--- src/rtl/board_input_ctrl_pkg.sv ---
// rtl/board_input_ctrl_pkg.sv - shared debouncer state enum, default parameters and counter sizing helper
package board_input_ctrl_pkg;

    typedef enum logic [1:0] {
        IDLE         = 2'd0,
        PRESS_WAIT   = 2'd1,
        HELD         = 2'd2,
        RELEASE_WAIT = 2'd3
    } deb_state_e;

    localparam int unsigned DEF_DEBOUNCE_CYCLES = 1000000;
    localparam int unsigned DEF_RUN_DIV         = 10000000;
    localparam int unsigned DEF_REPEAT_CYCLES   = 50000000;

    // A terminal count of 1 would give a zero-width counter; keep at least one bit.
    function automatic int unsigned cnt_width(input int unsigned n);
        return (n > 1) ? $clog2(n) : 1;
    endfunction

endpackage

--- src/rtl/board_input_ctrl_btn_debounce.sv ---
// rtl/board_input_ctrl_btn_debounce.sv - button synchronizer and debounce FSM producing step_pulse
// AUTO_REPEAT_EN adds the held-button repeat counter.
module btn_debounce
    import board_input_ctrl_pkg::*;
#(
    parameter int unsigned DEBOUNCE_CYCLES = DEF_DEBOUNCE_CYCLES
`ifdef AUTO_REPEAT_EN
    ,
    parameter int unsigned REPEAT_CYCLES   = DEF_REPEAT_CYCLES
`endif
) (
    input  logic clk_i,
    input  logic rst_ni,
    input  logic btn_i,
    output logic step_pulse_o
);

    localparam int unsigned DW = cnt_width(DEBOUNCE_CYCLES);
    localparam logic [DW-1:0] DEB_LAST = DW'(DEBOUNCE_CYCLES - 1);

    logic          btn_s1_q, btn_s2_q;
    deb_state_e    state_q, state_d;
    logic [DW-1:0] cnt_q, cnt_d;
    logic          pulse_q, pulse_d;

`ifdef AUTO_REPEAT_EN
    localparam int unsigned RW = cnt_width(REPEAT_CYCLES);
    localparam logic [RW-1:0] REP_LAST = RW'(REPEAT_CYCLES - 1);
    logic [RW-1:0] rep_q, rep_d;
`endif

    // The cycle that leaves IDLE/HELD already counts as the first stable cycle.
    always_comb begin
        state_d = state_q;
        cnt_d   = cnt_q;
        pulse_d = 1'b0;
`ifdef AUTO_REPEAT_EN
        rep_d   = rep_q;
`endif
        case (state_q)
            IDLE: begin
                cnt_d = '0;
                if (btn_s2_q) begin
                    state_d = PRESS_WAIT;
                    cnt_d   = DW'(1);
                end
            end
            PRESS_WAIT: begin
                if (!btn_s2_q) begin
                    state_d = IDLE;
                    cnt_d   = '0;
                end else if (cnt_q == DEB_LAST) begin
                    state_d = HELD;
                    cnt_d   = '0;
                    pulse_d = 1'b1;
`ifdef AUTO_REPEAT_EN
                    rep_d   = '0;
`endif
                end else begin
                    cnt_d = cnt_q + DW'(1);
                end
            end
            HELD: begin
                if (!btn_s2_q) begin
                    state_d = RELEASE_WAIT;
                    cnt_d   = DW'(1);
                end
`ifdef AUTO_REPEAT_EN
                else if (rep_q == REP_LAST) begin
                    rep_d   = '0;
                    pulse_d = 1'b1;
                end else begin
                    rep_d = rep_q + RW'(1);
                end
`endif
            end
            RELEASE_WAIT: begin
                if (btn_s2_q) begin
                    state_d = HELD;
                    cnt_d   = '0;
`ifdef AUTO_REPEAT_EN
                    rep_d   = '0;
`endif
                end else if (cnt_q == DEB_LAST) begin
                    state_d = IDLE;
                    cnt_d   = '0;
                end else begin
                    cnt_d = cnt_q + DW'(1);
                end
            end
            default: begin
                state_d = IDLE;
                cnt_d   = '0;
            end
        endcase
    end

    always_ff @(posedge clk_i or negedge rst_ni) begin
        if (!rst_ni) begin
            btn_s1_q <= 1'b0;
            btn_s2_q <= 1'b0;
            state_q  <= IDLE;
            cnt_q    <= '0;
            pulse_q  <= 1'b0;
`ifdef AUTO_REPEAT_EN
            rep_q    <= '0;
`endif
        end else begin
            btn_s1_q <= btn_i;
            btn_s2_q <= btn_s1_q;
            state_q  <= state_d;
            cnt_q    <= cnt_d;
            pulse_q  <= pulse_d;
`ifdef AUTO_REPEAT_EN
            rep_q    <= rep_d;
`endif
        end
    end

    assign step_pulse_o = pulse_q;

endmodule

--- src/rtl/board_input_ctrl.sv ---
// rtl/board_input_ctrl.sv - board button/switch front end: debounced step, run divider, switch snapshot
// Define AUTO_REPEAT_EN to enable held-button auto-repeat.
module board_input_ctrl
    import board_input_ctrl_pkg::*;
#(
    parameter int unsigned DEBOUNCE_CYCLES = DEF_DEBOUNCE_CYCLES,
    parameter int unsigned RUN_DIV         = DEF_RUN_DIV,
    parameter int unsigned REPEAT_CYCLES   = DEF_REPEAT_CYCLES
) (
    input  logic        clk100MHZ,
    input  logic        rst_n,
    input  logic        BTNC,
    input  logic [15:0] SW,
    output logic        cpu_en,
    output logic        step_pulse,
    output logic [15:0] sw_data,
    output logic        sw_valid,
    input  logic        sw_ack,
    output logic [15:0] press_count
);

    localparam int unsigned RDW = cnt_width(RUN_DIV);
    localparam logic [RDW-1:0] RUN_LAST = RDW'(RUN_DIV - 1);

    logic [15:0]    sw_s1_q, sw_s2_q;
    logic           run_mode;
    logic           mode_prev_q;
    logic [RDW-1:0] run_cnt_q, run_cnt_d;
    logic           run_tick_q, run_tick_d;
    logic [15:0]    sw_data_q, sw_data_d;
    logic           sw_valid_q, sw_valid_d;
    logic [15:0]    press_q, press_d;
    logic           step;

    btn_debounce #(
        .DEBOUNCE_CYCLES (DEBOUNCE_CYCLES)
`ifdef AUTO_REPEAT_EN
        ,
        .REPEAT_CYCLES   (REPEAT_CYCLES)
`endif
    ) u_btn_debounce (
        .clk_i        (clk100MHZ),
        .rst_ni       (rst_n),
        .btn_i        (BTNC),
        .step_pulse_o (step)
    );

    assign run_mode = sw_s2_q[1];

    // Divider is held at zero outside run mode and restarts on the cycle the synced mode flips.
    always_comb begin
        run_cnt_d  = run_cnt_q;
        run_tick_d = 1'b0;
        if (!run_mode || (run_mode != mode_prev_q)) begin
            run_cnt_d = '0;
        end else if (run_cnt_q == RUN_LAST) begin
            run_cnt_d  = '0;
            run_tick_d = 1'b1;
        end else begin
            run_cnt_d = run_cnt_q + RDW'(1);
        end
    end

    // A capture outranks a simultaneous acknowledge so a fresh snapshot is never dropped.
    always_comb begin
        sw_data_d  = sw_data_q;
        sw_valid_d = sw_valid_q;
        press_d    = press_q;
        if (step) begin
            sw_data_d  = sw_s2_q;
            sw_valid_d = 1'b1;
            press_d    = press_q + 16'd1;
        end else if (sw_ack && sw_valid_q) begin
            sw_valid_d = 1'b0;
        end
    end

    always_ff @(posedge clk100MHZ or negedge rst_n) begin
        if (!rst_n) begin
            sw_s1_q     <= '0;
            sw_s2_q     <= '0;
            mode_prev_q <= 1'b0;
            run_cnt_q   <= '0;
            run_tick_q  <= 1'b0;
            sw_data_q   <= '0;
            sw_valid_q  <= 1'b0;
            press_q     <= '0;
        end else begin
            sw_s1_q     <= SW;
            sw_s2_q     <= sw_s1_q;
            mode_prev_q <= run_mode;
            run_cnt_q   <= run_cnt_d;
            run_tick_q  <= run_tick_d;
            sw_data_q   <= sw_data_d;
            sw_valid_q  <= sw_valid_d;
            press_q     <= press_d;
        end
    end

    assign cpu_en      = run_mode ? run_tick_q : step;
    assign step_pulse  = step;
    assign sw_data     = sw_data_q;
    assign sw_valid    = sw_valid_q;
    assign press_count = press_q;

endmodule

--- config.mk ---
export PLATFORM = ihp-sg13g2
export DESIGN_NAME = board_input_ctrl
export DESIGN_NICKNAME = d
export VERILOG_FILES = /design/src/rtl/board_input_ctrl_pkg.sv /design/src/rtl/board_input_ctrl_btn_debounce.sv /design/src/rtl/board_input_ctrl.sv
export SDC_FILE = /design/constraint.sdc
export NUM_CORES = 1
export LEC_CHECK = 0
export BUFFER_PORTS_ARGS = -buffer_cell sg13g2_buf_2
export CAP_MARGIN = 20
export CORE_ASPECT_RATIO = 1.2
export CORE_MARGIN = 30
export CORE_UTILIZATION = 45
export CTS_BUF_LIST = sg13g2_buf_2 sg13g2_buf_4 sg13g2_buf_8
export DETAILED_ROUTE_END_ITERATION = 7
export PLACE_DENSITY_LB_ADDON = 0.15
export SLEW_MARGIN = 0
export SYNTH_ARGS = -nofsm -noshare
export SYNTH_HDL_FRONTEND = slang
export SYNTH_HIERARCHICAL = 1
export SYNTH_SLANG_ARGS = --single-unit
--- constraint.sdc ---
create_clock -name clk100MHZ -period 1.2 [get_ports clk100MHZ]
set_input_delay 0.06 -clock clk100MHZ [delete_from_list [all_inputs] [get_ports clk100MHZ]]
set_output_delay 0.06 -clock clk100MHZ [all_outputs]
set_load 0.1 [all_outputs]
==> results of run 1 <==
per-layer routing:
metal | vias up | track usage (%) | part of all wire, %
Metal5 | - | 0 | 0
Metal4 | 0 | 0.0890 | 2.9
Metal3 | 75 | 7.54 | 41
Metal1 | 1948 | - | -
Metal2 | 1681 | 13.9 | 56
metrics by stage:
| stage | setup slack, ns | util [%] |
|---|---|---|
| after floorplan | -0.0697 | - |
| after global placement | 0.0592 | 51.1 |
| after detailed placement | 0.0257 | 51.1 |
| after CTS | 0.0143 | 59.0 |
| after global routing | -0.0494 | 59.8 |
| final | 0.0430 | 59.8 |
worst max-delay path: stages, from the launching register on:
cell	delay (ns)
dfrbpq_2	0.19
nand4_1	0.13
buf_2	0.12
nor3_2	0.10
buf_2	0.12
nand3_1	0.15
nor4_2	0.12
a21o_1	0.10
power by group through the flow:
stage | Combinational, µW | Clock [µW] | Sequential [µW]
final | 184 | 4390 | 5280
after CTS | 187 | 4450 | 5280
after detailed placement | 150 | 0 | 5320
after floorplan | 40.6 | 0 | 5320
after global routing | 202 | 4640 | 5280
after global placement | 148 | 0 | 5320
final cells by class:
| type | count | share of cell area, % |
|---|---|---|
| clock buffers | 50 | 10.2 |
| clock inverters | 12 | 0.571 |
| inverters | 19 | 0.903 |
| multi-input cells | 270 | 25.3 |
| flip-flops and latches | 116 | 49.9 |
| repair buffers | 161 | 13.1 |
final timing paths:
| kind | startpoint | endpoint | slack (ns) |
|---|---|---|---|
| worst min-delay path | rst_n | u_btn_debounce/cnt_q[5]$_DFFE_PN0P_ | 0.03 |
| worst max register to register | u_btn_debounce/cnt_q[2]$_DFFE_PN0P_ | u_btn_debounce/cnt_q[17]$_DFFE_PN0P_ | 0.04 |
| worst max-delay path | u_btn_debounce/cnt_q[2]$_DFFE_PN0P_ | u_btn_debounce/cnt_q[17]$_DFFE_PN0P_ | 0.04 |
| min in group clk100MHZ | sw_s1_q[7]$_DFF_PN0_ | sw_s2_q[7]$_DFF_PN0_ | 0.19 |
| max in group asynchronous | rst_n | u_btn_debounce/step_pulse_o$_DFF_PN0_ | 0.73 |
| worst min register to register | sw_s1_q[7]$_DFF_PN0_ | sw_s2_q[7]$_DFF_PN0_ | 0.19 |
state kept, by name, indices dropped and copies added (netlist names):
| name | flops |
|---|---|
| run_cnt_q | 24 |
| u_btn_debounce/cnt_q | 20 |
| press_count | 16 |
| sw_data | 16 |
| sw_s1_q | 16 |
| sw_s2_q | 16 |
| u_btn_debounce/state_q | 2 |
| mode_prev_q | 1 |
| run_tick_q | 1 |
| sw_valid | 1 |
| u_btn_debounce/btn_s1_q | 1 |
| u_btn_debounce/btn_s2_q | 1 |
| u_btn_debounce/step_pulse_o | 1 |
logic make-up (layout without fill, tap and decap cells):
kind of cell | count (synthesis) | in the layout
XOR/XNOR | 33 | 33
multiplexers | 19 | 19
flip-flops | 116 | 116
AO/OA/AOI/OAI | 55 | 55
buffers and inverters | 30 | 242
AND/OR/NAND/NOR | 163 | 163
Yosys cell counts:
| library cell | n | area (µm²) |
|---|---|---|
| a21o_1 | 7 | 88.9 |
| a21oi_1 | 16 | 145 |
| a21oi_2 | 1 | 14.5 |
| a221oi_1 | 1 | 14.5 |
| a22oi_1 | 2 | 21.7 |
| and2_1 | 9 | 81.6 |
| and3_1 | 3 | 38.1 |
| and4_1 | 2 | 29.0 |
| buf_1 | 9 | 65.3 |
| buf_8 | 2 | 47.2 |
| dfrbpq_1 | 116 | 5680 |
| inv_1 | 19 | 103 |
| mux2_1 | 19 | 345 |
| nand2_1 | 37 | 269 |
| nand2_2 | 1 | 10.9 |
| nand2b_1 | 2 | 18.1 |
| nand3_1 | 32 | 290 |
| nand3b_1 | 2 | 25.4 |
| nand4_1 | 15 | 163 |
| nor2_1 | 31 | 225 |
| nor2_2 | 1 | 10.9 |
| nor3_1 | 9 | 81.6 |
| nor3_2 | 2 | 32.7 |
| nor4_1 | 8 | 87.1 |
| nor4_2 | 1 | 21.8 |
| o21ai_1 | 28 | 254 |
| or2_1 | 3 | 27.2 |
| or2_2 | 1 | 10.9 |
| or3_1 | 2 | 25.4 |
| or4_1 | 2 | 29.0 |
| xnor2_1 | 15 | 218 |
| xor2_1 | 18 | 261 |
what timing repair did:
item                                    in CTS  in global routing
hold buffers                                18                  0
endpoints found under the hold margin       18                  0
endpoints found under the setup margin       0                 26
gates resized for setup                      0                 15
setup buffers                                0                 10
==> impl_metrics.env, run 1 <==
export IMPL_outcome="finished with violations"
export IMPL_violations="max-fanout violations"
export IMPL_nFillCells=977
export IMPL_grt_use_total_pct=5.19
export IMPL_grt_pass1_wl_um=24000
export IMPL_crit_fanout=4
export IMPL_synth_simple_area_share_pct=16.9
export IMPL_root_buffer="buf_8"
export IMPL_synth_comb_area_leader="simple AND/OR/NAND/NOR gates"
export IMPL_drt_iter0_markers=162
export IMPL_grt_max_degree=17
export IMPL_drt_wl_total_um=15200
export IMPL_fin_cells=628
export IMPL_num_antenna_cells=0
export IMPL_rsz0062_at_grt="true"
export IMPL_path_class="flip-flop to flip-flop"
export IMPL_critPathLaunchType="flip-flop"
export IMPL_first_pass_iters=4
export IMPL_post_dp_cell_area_um2=9780
export IMPL_combPwrFrac_pct=1.9
export IMPL_viasPerCell=5.90
export IMPL_slew_headroom_pct=90.8
export IMPL_ys_seq_area_share_pct=65.0
export IMPL_switching_share_pct=15.0
export IMPL_multi_input_area_um2=2900
export IMPL_p_per_area_nw_per_um2=861
export IMPL_synth_xor_area_share_pct=5.48
export IMPL_fin_crit_sh_pct=96.4
export IMPL_crit_required_ns=1.38
export IMPL_total_power_uw=9850
export IMPL_antenna_found_initial=0
export IMPL_ios=55
export IMPL_hold_class="primary input to asynchronous set/reset pin"
export IMPL_tapCellCount=0
export IMPL_yosysWarnings=4
export IMPL_die_w_um=187
export IMPL_dp_cells=539
export IMPL_clkPwrFrac_pct=44.5
export IMPL_power_internal_uw=8380
export IMPL_fin_area_um2=11400
export IMPL_cts_made_buffers=49
export IMPL_path_clk_slew_ns=0.03
export IMPL_finalSetupTns_ns=0
export IMPL_finClkSkew_ns=0.00775
export IMPL_syn_cell_area_um2=8740
export IMPL_worstPathArrival_ns=1.34
export IMPL_hpwl_um=10800
export IMPL_ys_ff_latch=116
export IMPL_synthDistinctLibCells=32
export IMPL_dr_wl_metal4_um=440
export IMPL_setup_viol=0
export IMPL_cts_tree="done"
export IMPL_drtAntennaViolNets=0
export IMPL_wl_metal3_um=6170
export IMPL_gr_total_overflow=0
export IMPL_grt_pass1_vias=3764
export IMPL_maxCapViolCount=0
export IMPL_ctsLongestPathBuffers=3
export IMPL_start_util_pct=45.6
export IMPL_final_net_count=637
export IMPL_metal2_length_um=8580
export IMPL_syn_to_final_growth_pct=31.0
export IMPL_postSynthCellCount=416
export IMPL_maxSlewViolCount=0
export IMPL_hold_viol_final=0
export IMPL_gp_congestion=0.509
export IMPL_avgRoutedWirePerCell_um=24.2
export IMPL_avgSynthCellArea_um2=21.0
export IMPL_reg2reg_depth=7
export IMPL_insertion_delay_ns=0.30
export IMPL_p_leak_uw=0.565
export IMPL_vias=3704
export IMPL_numClockSinks=116
export IMPL_die_area_um2=39800
export IMPL_register_area_um2=5710
export IMPL_io_buffers=54
export IMPL_pwr_share_seq_pct=53.6
export IMPL_drc=0
export IMPL_final_cell_mix="dfrbpq_1 (100), buf_2 (79), buf_1 (62), buf_8 (50), nand2_1 (37)"
export IMPL_drive_above_1_share_pct=25.6
export IMPL_synth_mux_area_share_pct=3.95
export IMPL_die_h_um=213
export IMPL_rows=40
export IMPL_htreeDepth=5
export IMPL_drv_fanout=1
export IMPL_synth_nets=436
export IMPL_synth_compound_area_share_pct=6.17
export IMPL_fp_coreArea_um2=19200
export IMPL_tightest_slew_ns=0.230
export IMPL_vdd_drop_max_mv=38.5
export IMPL_final_common_cell="dfrbpq_1"
export IMPL_fmax_mhz=864
export IMPL_power_switching_uw=1480
export IMPL_period_minus_slack_ns=1.16
export IMPL_crit_path_end_kind="flip-flop"
export IMPL_holdWs_ns=0.0278
(Power assumes the default switching activity.)
==> run 2, diff against run 1 <==
- RECOVER_POWER: not set -> 100
==> impl_metrics.env, run 2 (same netlist as run 1, synthesis figures left out) <==
export IMPL_period_minus_slack_ns=1.15
export IMPL_hpwl_um=10800
export IMPL_grt_use_metal4_pct=0.0890
export IMPL_crit_path_top_delay_cell="dfrbpq_2"
export IMPL_finClkSkew_ns=0.00809
export IMPL_syn_to_final_growth_pct=29.5
export IMPL_outcome="finished with violations"
export IMPL_rsz0062_at_grt="true"
export IMPL_power_switching_uw=1470
export IMPL_ios=55
export IMPL_tightest_slew_ns=0.448
export IMPL_drt_wl_total_um=15100
export IMPL_grt_use_total_pct=5.19
export IMPL_die_area_um2=39800
export IMPL_crit_path_end_kind="flip-flop"
export IMPL_final_core_util_pct=59.1
export IMPL_clkPwrFrac_pct=44.6
export IMPL_viasPerCell=5.94
export IMPL_cts_made_buffers=49
export IMPL_reg2reg_depth=7
export IMPL_tapCellCount=0
export IMPL_die_h_um=213
export IMPL_drt_iter0_markers=160
export IMPL_ctsLongestPathBuffers=3
export IMPL_grt_max_degree=17
export IMPL_power_internal_uw=8370
export IMPL_num_antenna_cells=0
export IMPL_cp_depth=7
export IMPL_grt_use_metal3_pct=7.54
export IMPL_p_per_area_nw_per_um2=869
export IMPL_path_class="flip-flop to flip-flop"
export IMPL_worstPathArrival_ns=1.33
export IMPL_path_clk_slew_ns=0.03
export IMPL_top_register="run_cnt_q"
export IMPL_numClockSinks=116
export IMPL_final_common_cell="buf_1"
export IMPL_setup_viol=0
export IMPL_crit_fanout=4
export IMPL_final_cell_mix="buf_1 (118), dfrbpq_1 (102), buf_8 (49), nand2_1 (38), nand3_1 (32)"
export IMPL_switching_share_pct=14.9
export IMPL_hold_class="primary input to asynchronous set/reset pin"
export IMPL_violations="max-fanout violations"
export IMPL_grt_pass1_wl_um=24000
export IMPL_fin_crit_sh_pct=96.2
export IMPL_pwr_share_seq_pct=53.7
export IMPL_final_net_count=637
export IMPL_crit_required_ns=1.38
export IMPL_maxCapViolCount=0
export IMPL_root_buffer="buf_8"
export IMPL_start_util_pct=45.6
export IMPL_holdWs_ns=0.103
export IMPL_total_power_uw=9840
export IMPL_gp_congestion=0.509
export IMPL_finalSetupTns_ns=0
export IMPL_fp_coreArea_um2=19200
export IMPL_post_dp_cell_area_um2=9780
export IMPL_io_buffers=54
export IMPL_p_leak_uw=0.564
export IMPL_cts_tree="done"
export IMPL_grt_util_metal2_pct=13.9
export IMPL_fmax_mhz=866
export IMPL_critical_path_max_stage_delay_ns=0.19
export IMPL_drv_fanout=1
export IMPL_insertion_delay_ns=0.30
export IMPL_cpMostUsedCell="buf_2"
export IMPL_slew_headroom_pct=82.1
export IMPL_grt_pass1_vias=3764
export IMPL_crit_family="simple AND/OR/NAND/NOR gates"
export IMPL_path_buf_inv=2
export IMPL_multi_input_area_um2=2890
export IMPL_die_w_um=187
export IMPL_drc=0
export IMPL_vias=3729
export IMPL_largest_reg_flops=24
export IMPL_largestRegisters="run_cnt_q (24), u_btn_debounce/cnt_q (20)"
export IMPL_rows=40
export IMPL_drive_above_1_share_pct=16.1
export IMPL_combPwrFrac_pct=1.8
export IMPL_first_pass_iters=4
export IMPL_drtAntennaViolNets=0
export IMPL_critPathLaunchType="flip-flop"
export IMPL_htreeDepth=5
export IMPL_avgRoutedWirePerCell_um=24.1
export IMPL_fin_area_um2=11300
export IMPL_vdd_drop_max_mv=14.1
export IMPL_nFillCells=1007
export IMPL_register_area_um2=5710
export IMPL_gr_max_usage_layer="Metal2"
export IMPL_antenna_found_initial=0
export IMPL_gr_total_overflow=0
export IMPL_maxSlewViolCount=0
export IMPL_hold_viol_final=0
export IMPL_path_cells="nand4_1 -> buf_2 -> nor3_2 -> buf_2 -> nand3_1 -> nor4_2 -> a21o_1"
==> run 2: changes by cell type in the layout (fill, tap and decap cells not counted), moves of 2 or more <==
cell / delta
buf_2: -54
dfrbpq_2: -2
buf_1: +56
dfrbpq_1: +2
==> run 2: worst paths after layout <==
path | from | endpoint | slack, ns
setup / recovery | u_btn_debounce/cnt_q[2]$_DFFE_PN0P_ | u_btn_debounce/cnt_q[17]$_DFFE_PN0P_ | 0.05
hold / removal | rst_n | u_btn_debounce/cnt_q[5]$_DFFE_PN0P_ | 0.10
setup reg to reg | u_btn_debounce/cnt_q[2]$_DFFE_PN0P_ | u_btn_debounce/cnt_q[17]$_DFFE_PN0P_ | 0.05
hold reg to reg | sw_s1_q[7]$_DFF_PN0_ | sw_s2_q[7]$_DFF_PN0_ | 0.19
max in group asynchronous | rst_n | press_count[3]$_DFFE_PN0P_ | 0.37
min in group clk100MHZ | sw_s1_q[7]$_DFF_PN0_ | sw_s2_q[7]$_DFF_PN0_ | 0.19
==> run 2: layout make-up <==
cell class,instances,area share [%]
timing repair buffer,161,12.2
multi-input combinational,270,25.6
clock inverter,12,0.577
inverter,19,0.914
sequential,116,50.4
clock buffer,50,10.3
==> run 2: power groups by stage <==
stage	registers, µW	logic [µW]	clock network (µW)
detailed placement	5320	150	0
floorplan	5320	40.6	0
global placement	5320	148	0
finish	5280	174	4380
global route	5280	192	4640
CTS	5280	187	4450
==> run 2: per-layer routing <==
| metal | wire length (µm) | up-vias | part of all wire (%) |
|---|---|---|---|
| Metal1 | - | 1951 | - |
| Metal2 | 8360 | 1673 | 55 |
| Metal3 | 6160 | 105 | 41 |
| Metal4 | 599 | 0 | 4.0 |
| Metal5 | 0 | - | 0 |
==> run 2: stage by stage <==
| step | setup slack (ns) | std cells |
|---|---|---|
| floorplan | -0.0697 | 416 |
| global placement | 0.0592 | 539 |
| detailed placement | 0.0257 | 539 |
| CTS | 0.0143 | 619 |
| global route | -0.0494 | 628 |
| finish | 0.0452 | 628 |
==> run 2: what timing repair did <==
action | in CTS | in global routing
hold buffers | 18 | 0
hold endpoints to repair | 18 | 0
setup endpoints to repair | 0 | 26
resized for setup | 0 | 15
setup buffers | 0 | 10
==> run 2: worst register-to-register path: stages, from the launching register on <==
cell and delay, ns:
dfrbpq_2 0.19, nand4_1 0.13, buf_2 0.12, nor3_2 0.10
buf_2 0.12, nand3_1 0.15, nor4_2 0.12, a21o_1 0.10
==> run 3, diff against run 2 <==
--- a/config.mk
+++ b/config.mk
@@ -13,5 +13,5 @@
 export CTS_BUF_LIST = sg13g2_buf_2 sg13g2_buf_4 sg13g2_buf_8
 export DETAILED_ROUTE_END_ITERATION = 7
-export PLACE_DENSITY_LB_ADDON = 0.15
+export PLACE_DENSITY = 0.69
 export RECOVER_POWER = 100
 export SLEW_MARGIN = 0
==> constraint.sdc (replaced) <==
create_clock -name clk100MHZ -period 1.2 [get_ports clk100MHZ]
set_input_delay 0.24 -clock clk100MHZ [delete_from_list [all_inputs] [get_ports clk100MHZ]]
set_output_delay 0.24 -clock clk100MHZ [all_outputs]
set_load 0.1 [all_outputs]
==> impl_metrics.env, run 3 (same netlist as run 1, synthesis figures left out) <==
export IMPL_root_buffer="buf_8"
export IMPL_finClkSkew_ns=0.00699
export IMPL_drt_iter0_markers=109
export IMPL_cts_made_buffers=49
export IMPL_gr_total_overflow=0
export IMPL_p_leak_uw=0.578
export IMPL_crit_family="simple AND/OR/NAND/NOR gates"
export IMPL_fin_crit_sh_pct=97.4
export IMPL_hpwl_um=11100
export IMPL_tightest_slew_ns=0.436
export IMPL_final_common_cell="dfrbpq_1"
export IMPL_io_buffers=54
export IMPL_critical_path_max_stage_delay_ns=0.23
export IMPL_grt_max_degree=17
export IMPL_cts_tree="done"
export IMPL_avgRoutedWirePerCell_um=25.1
export IMPL_viasPerCell=5.75
export IMPL_top_register="run_cnt_q"
export IMPL_p_per_area_nw_per_um2=881
export IMPL_reg2reg_depth=6
export IMPL_drive_above_1_share_pct=18.9
export IMPL_num_antenna_cells=0
export IMPL_hold_viol_final=0
export IMPL_insertion_delay_ns=0.30
export IMPL_crit_path_end_kind="flip-flop"
export IMPL_maxCapViolCount=0
export IMPL_grt_util_metal2_pct=13.1
export IMPL_drc=0
export IMPL_critPathLaunchType="flip-flop"
export IMPL_ctsLongestPathBuffers=3
export IMPL_fp_coreArea_um2=19200
export IMPL_hold_class="primary input to flip-flop"
export IMPL_period_minus_slack_ns=1.17
export IMPL_gr_max_usage_layer="Metal2"
export IMPL_path_clk_slew_ns=0.02
export IMPL_crit_fanout=4
export IMPL_finalSetupTns_ns=0
export IMPL_die_h_um=213
export IMPL_rsz0062_at_grt="true"
export IMPL_final_cell_mix="dfrbpq_1 (111), buf_1 (82), buf_8 (50), buf_2 (45), nand2_1 (37)"
export IMPL_outcome="finished with violations"
export IMPL_final_net_count=615
export IMPL_path_cells="nand4_1 -> nor3_2 -> buf_2 -> nand3_1 -> a21o_1 -> a21o_1"
export IMPL_largest_reg_flops=24
export IMPL_slew_headroom_pct=82.6
export IMPL_grt_use_total_pct=5.14
export IMPL_path_buf_inv=1
export IMPL_crit_required_ns=1.38
export IMPL_grt_use_metal4_pct=0
export IMPL_grt_pass1_wl_um=23600
export IMPL_gp_congestion=0.530
export IMPL_dp_cells=528
export IMPL_setup_viol=0
export IMPL_fin_cells=607
export IMPL_worstPathArrival_ns=1.35
export IMPL_ios=55
export IMPL_syn_to_final_growth_pct=27.5
export IMPL_fmax_mhz=856
export IMPL_violations="max-fanout violations"
export IMPL_drtAntennaViolNets=0
export IMPL_crit_path_top_delay_cell="nand4_1"
export IMPL_vdd_drop_max_mv=11.6
export IMPL_die_w_um=187
export IMPL_start_util_pct=45.6
export IMPL_r2r_slack_ns=0.03
export IMPL_first_pass_iters=4
export IMPL_reg2reg_from="u_btn_debounce/cnt_q[7]$_DFFE_PN0P_"
export IMPL_drv_fanout=1
export IMPL_drt_wl_total_um=15200
export IMPL_grt_pass1_vias=3629
export IMPL_antenna_found_initial=0
export IMPL_rows=40
export IMPL_largestRegisters="run_cnt_q (24), u_btn_debounce/cnt_q (20)"
export IMPL_vias=3488
export IMPL_holdPathEnd="sw_s1_q[6]$_DFF_PN0_"
export IMPL_maxSlewViolCount=0
export IMPL_min_delay_start="SW[6]"
export IMPL_r2r_end="u_btn_debounce/cnt_q[15]$_DFFE_PN0P_"
export IMPL_cp_depth=6
export IMPL_die_area_um2=39800
export IMPL_path_class="flip-flop to flip-flop"
export IMPL_numClockSinks=116
export IMPL_hold_depth=1
export IMPL_cpMostUsedCell="a21o_1"
export IMPL_grt_use_metal3_pct=8.08
export IMPL_htreeDepth=5
export IMPL_tapCellCount=0
[run 3: changes by cell type in the layout (fill, tap and decap cells not counted), moves of 2 or more]
cell           before  now
dlygate4sd3_1      18   10
buf_2              25   45
buf_4               1    3
dfrbpq_2           14    5
buf_1             118   82
dfrbpq_1          102  111
[run 3: per-stage QoR]
stage | setup WS (ns) | util, % | hold slack (ns) | total power (µW) | instance area [µm²]
3_5_place_dp | 0.00234 | 50.7 | 0.184 | 5460 | 9710
4_1_cts | 0.00158 | 57.2 | 0.00683 | 9850 | 11000
3_3_place_gp | 0.0397 | 50.7 | 0.185 | 5460 | 9710
2_1_floorplan | -0.0697 | - | 0.184 | 5360 | 8760
5_1_grt | -0.0280 | 58.1 | 0.00168 | 10100 | 11100
6_report | 0.0315 | 58.1 | 0.0339 | 9810 | 11100
[run 3: per-layer routing]
metal / wire length (µm) / part of all wire, %
Metal2: 8770 / 58
Metal3: 6320 / 41
Metal4: 148 / 0.97
Metal5: 0 / 0
[run 3: timing repair]
item,4_1_cts,5_1_grt
resized for setup,2,15
pin swaps,0,7
hold buffers,0,10
gates cloned,0,0
setup endpoints to repair,1,27
hold endpoints to repair,0,10
setup buffers,0,6
[run 3: area by class of cell]
class,instances,area [µm²]
Multi-Input combinational cell,270,2890
Inverter,19,103
Sequential cell,116,5690
Clock buffer,51,1170
Fill cell,983,8020
Timing Repair Buffer,139,1220
Clock inverter,12,65.3
[run 3: where the power goes]
group / internal (µW) / switching (µW)
Combinational: 64.3 / 95.4
Clock: 3040 / 1330
Sequential: 5270 / 15.1
[run 3: worst max path at each step]
stage	from	endpoint	slack, ns
global route	u_btn_debounce/state_q[1]$_DFFE_PN0P_	u_btn_debounce/cnt_q[5]$_DFFE_PN0P_	-0.03
finish	u_btn_debounce/cnt_q[7]$_DFFE_PN0P_	u_btn_debounce/cnt_q[15]$_DFFE_PN0P_	0.03
detailed placement	u_btn_debounce/cnt_q[7]$_DFFE_PN0P_	u_btn_debounce/cnt_q[14]$_DFFE_PN0P_	0.002
floorplan	press_count[1]$_DFFE_PN0P_	press_count[15]$_DFFE_PN0P_	-0.07
global placement	u_btn_debounce/cnt_q[7]$_DFFE_PN0P_	u_btn_debounce/cnt_q[17]$_DFFE_PN0P_	0.04
CTS	u_btn_debounce/cnt_q[7]$_DFFE_PN0P_	u_btn_debounce/cnt_q[14]$_DFFE_PN0P_	0.002
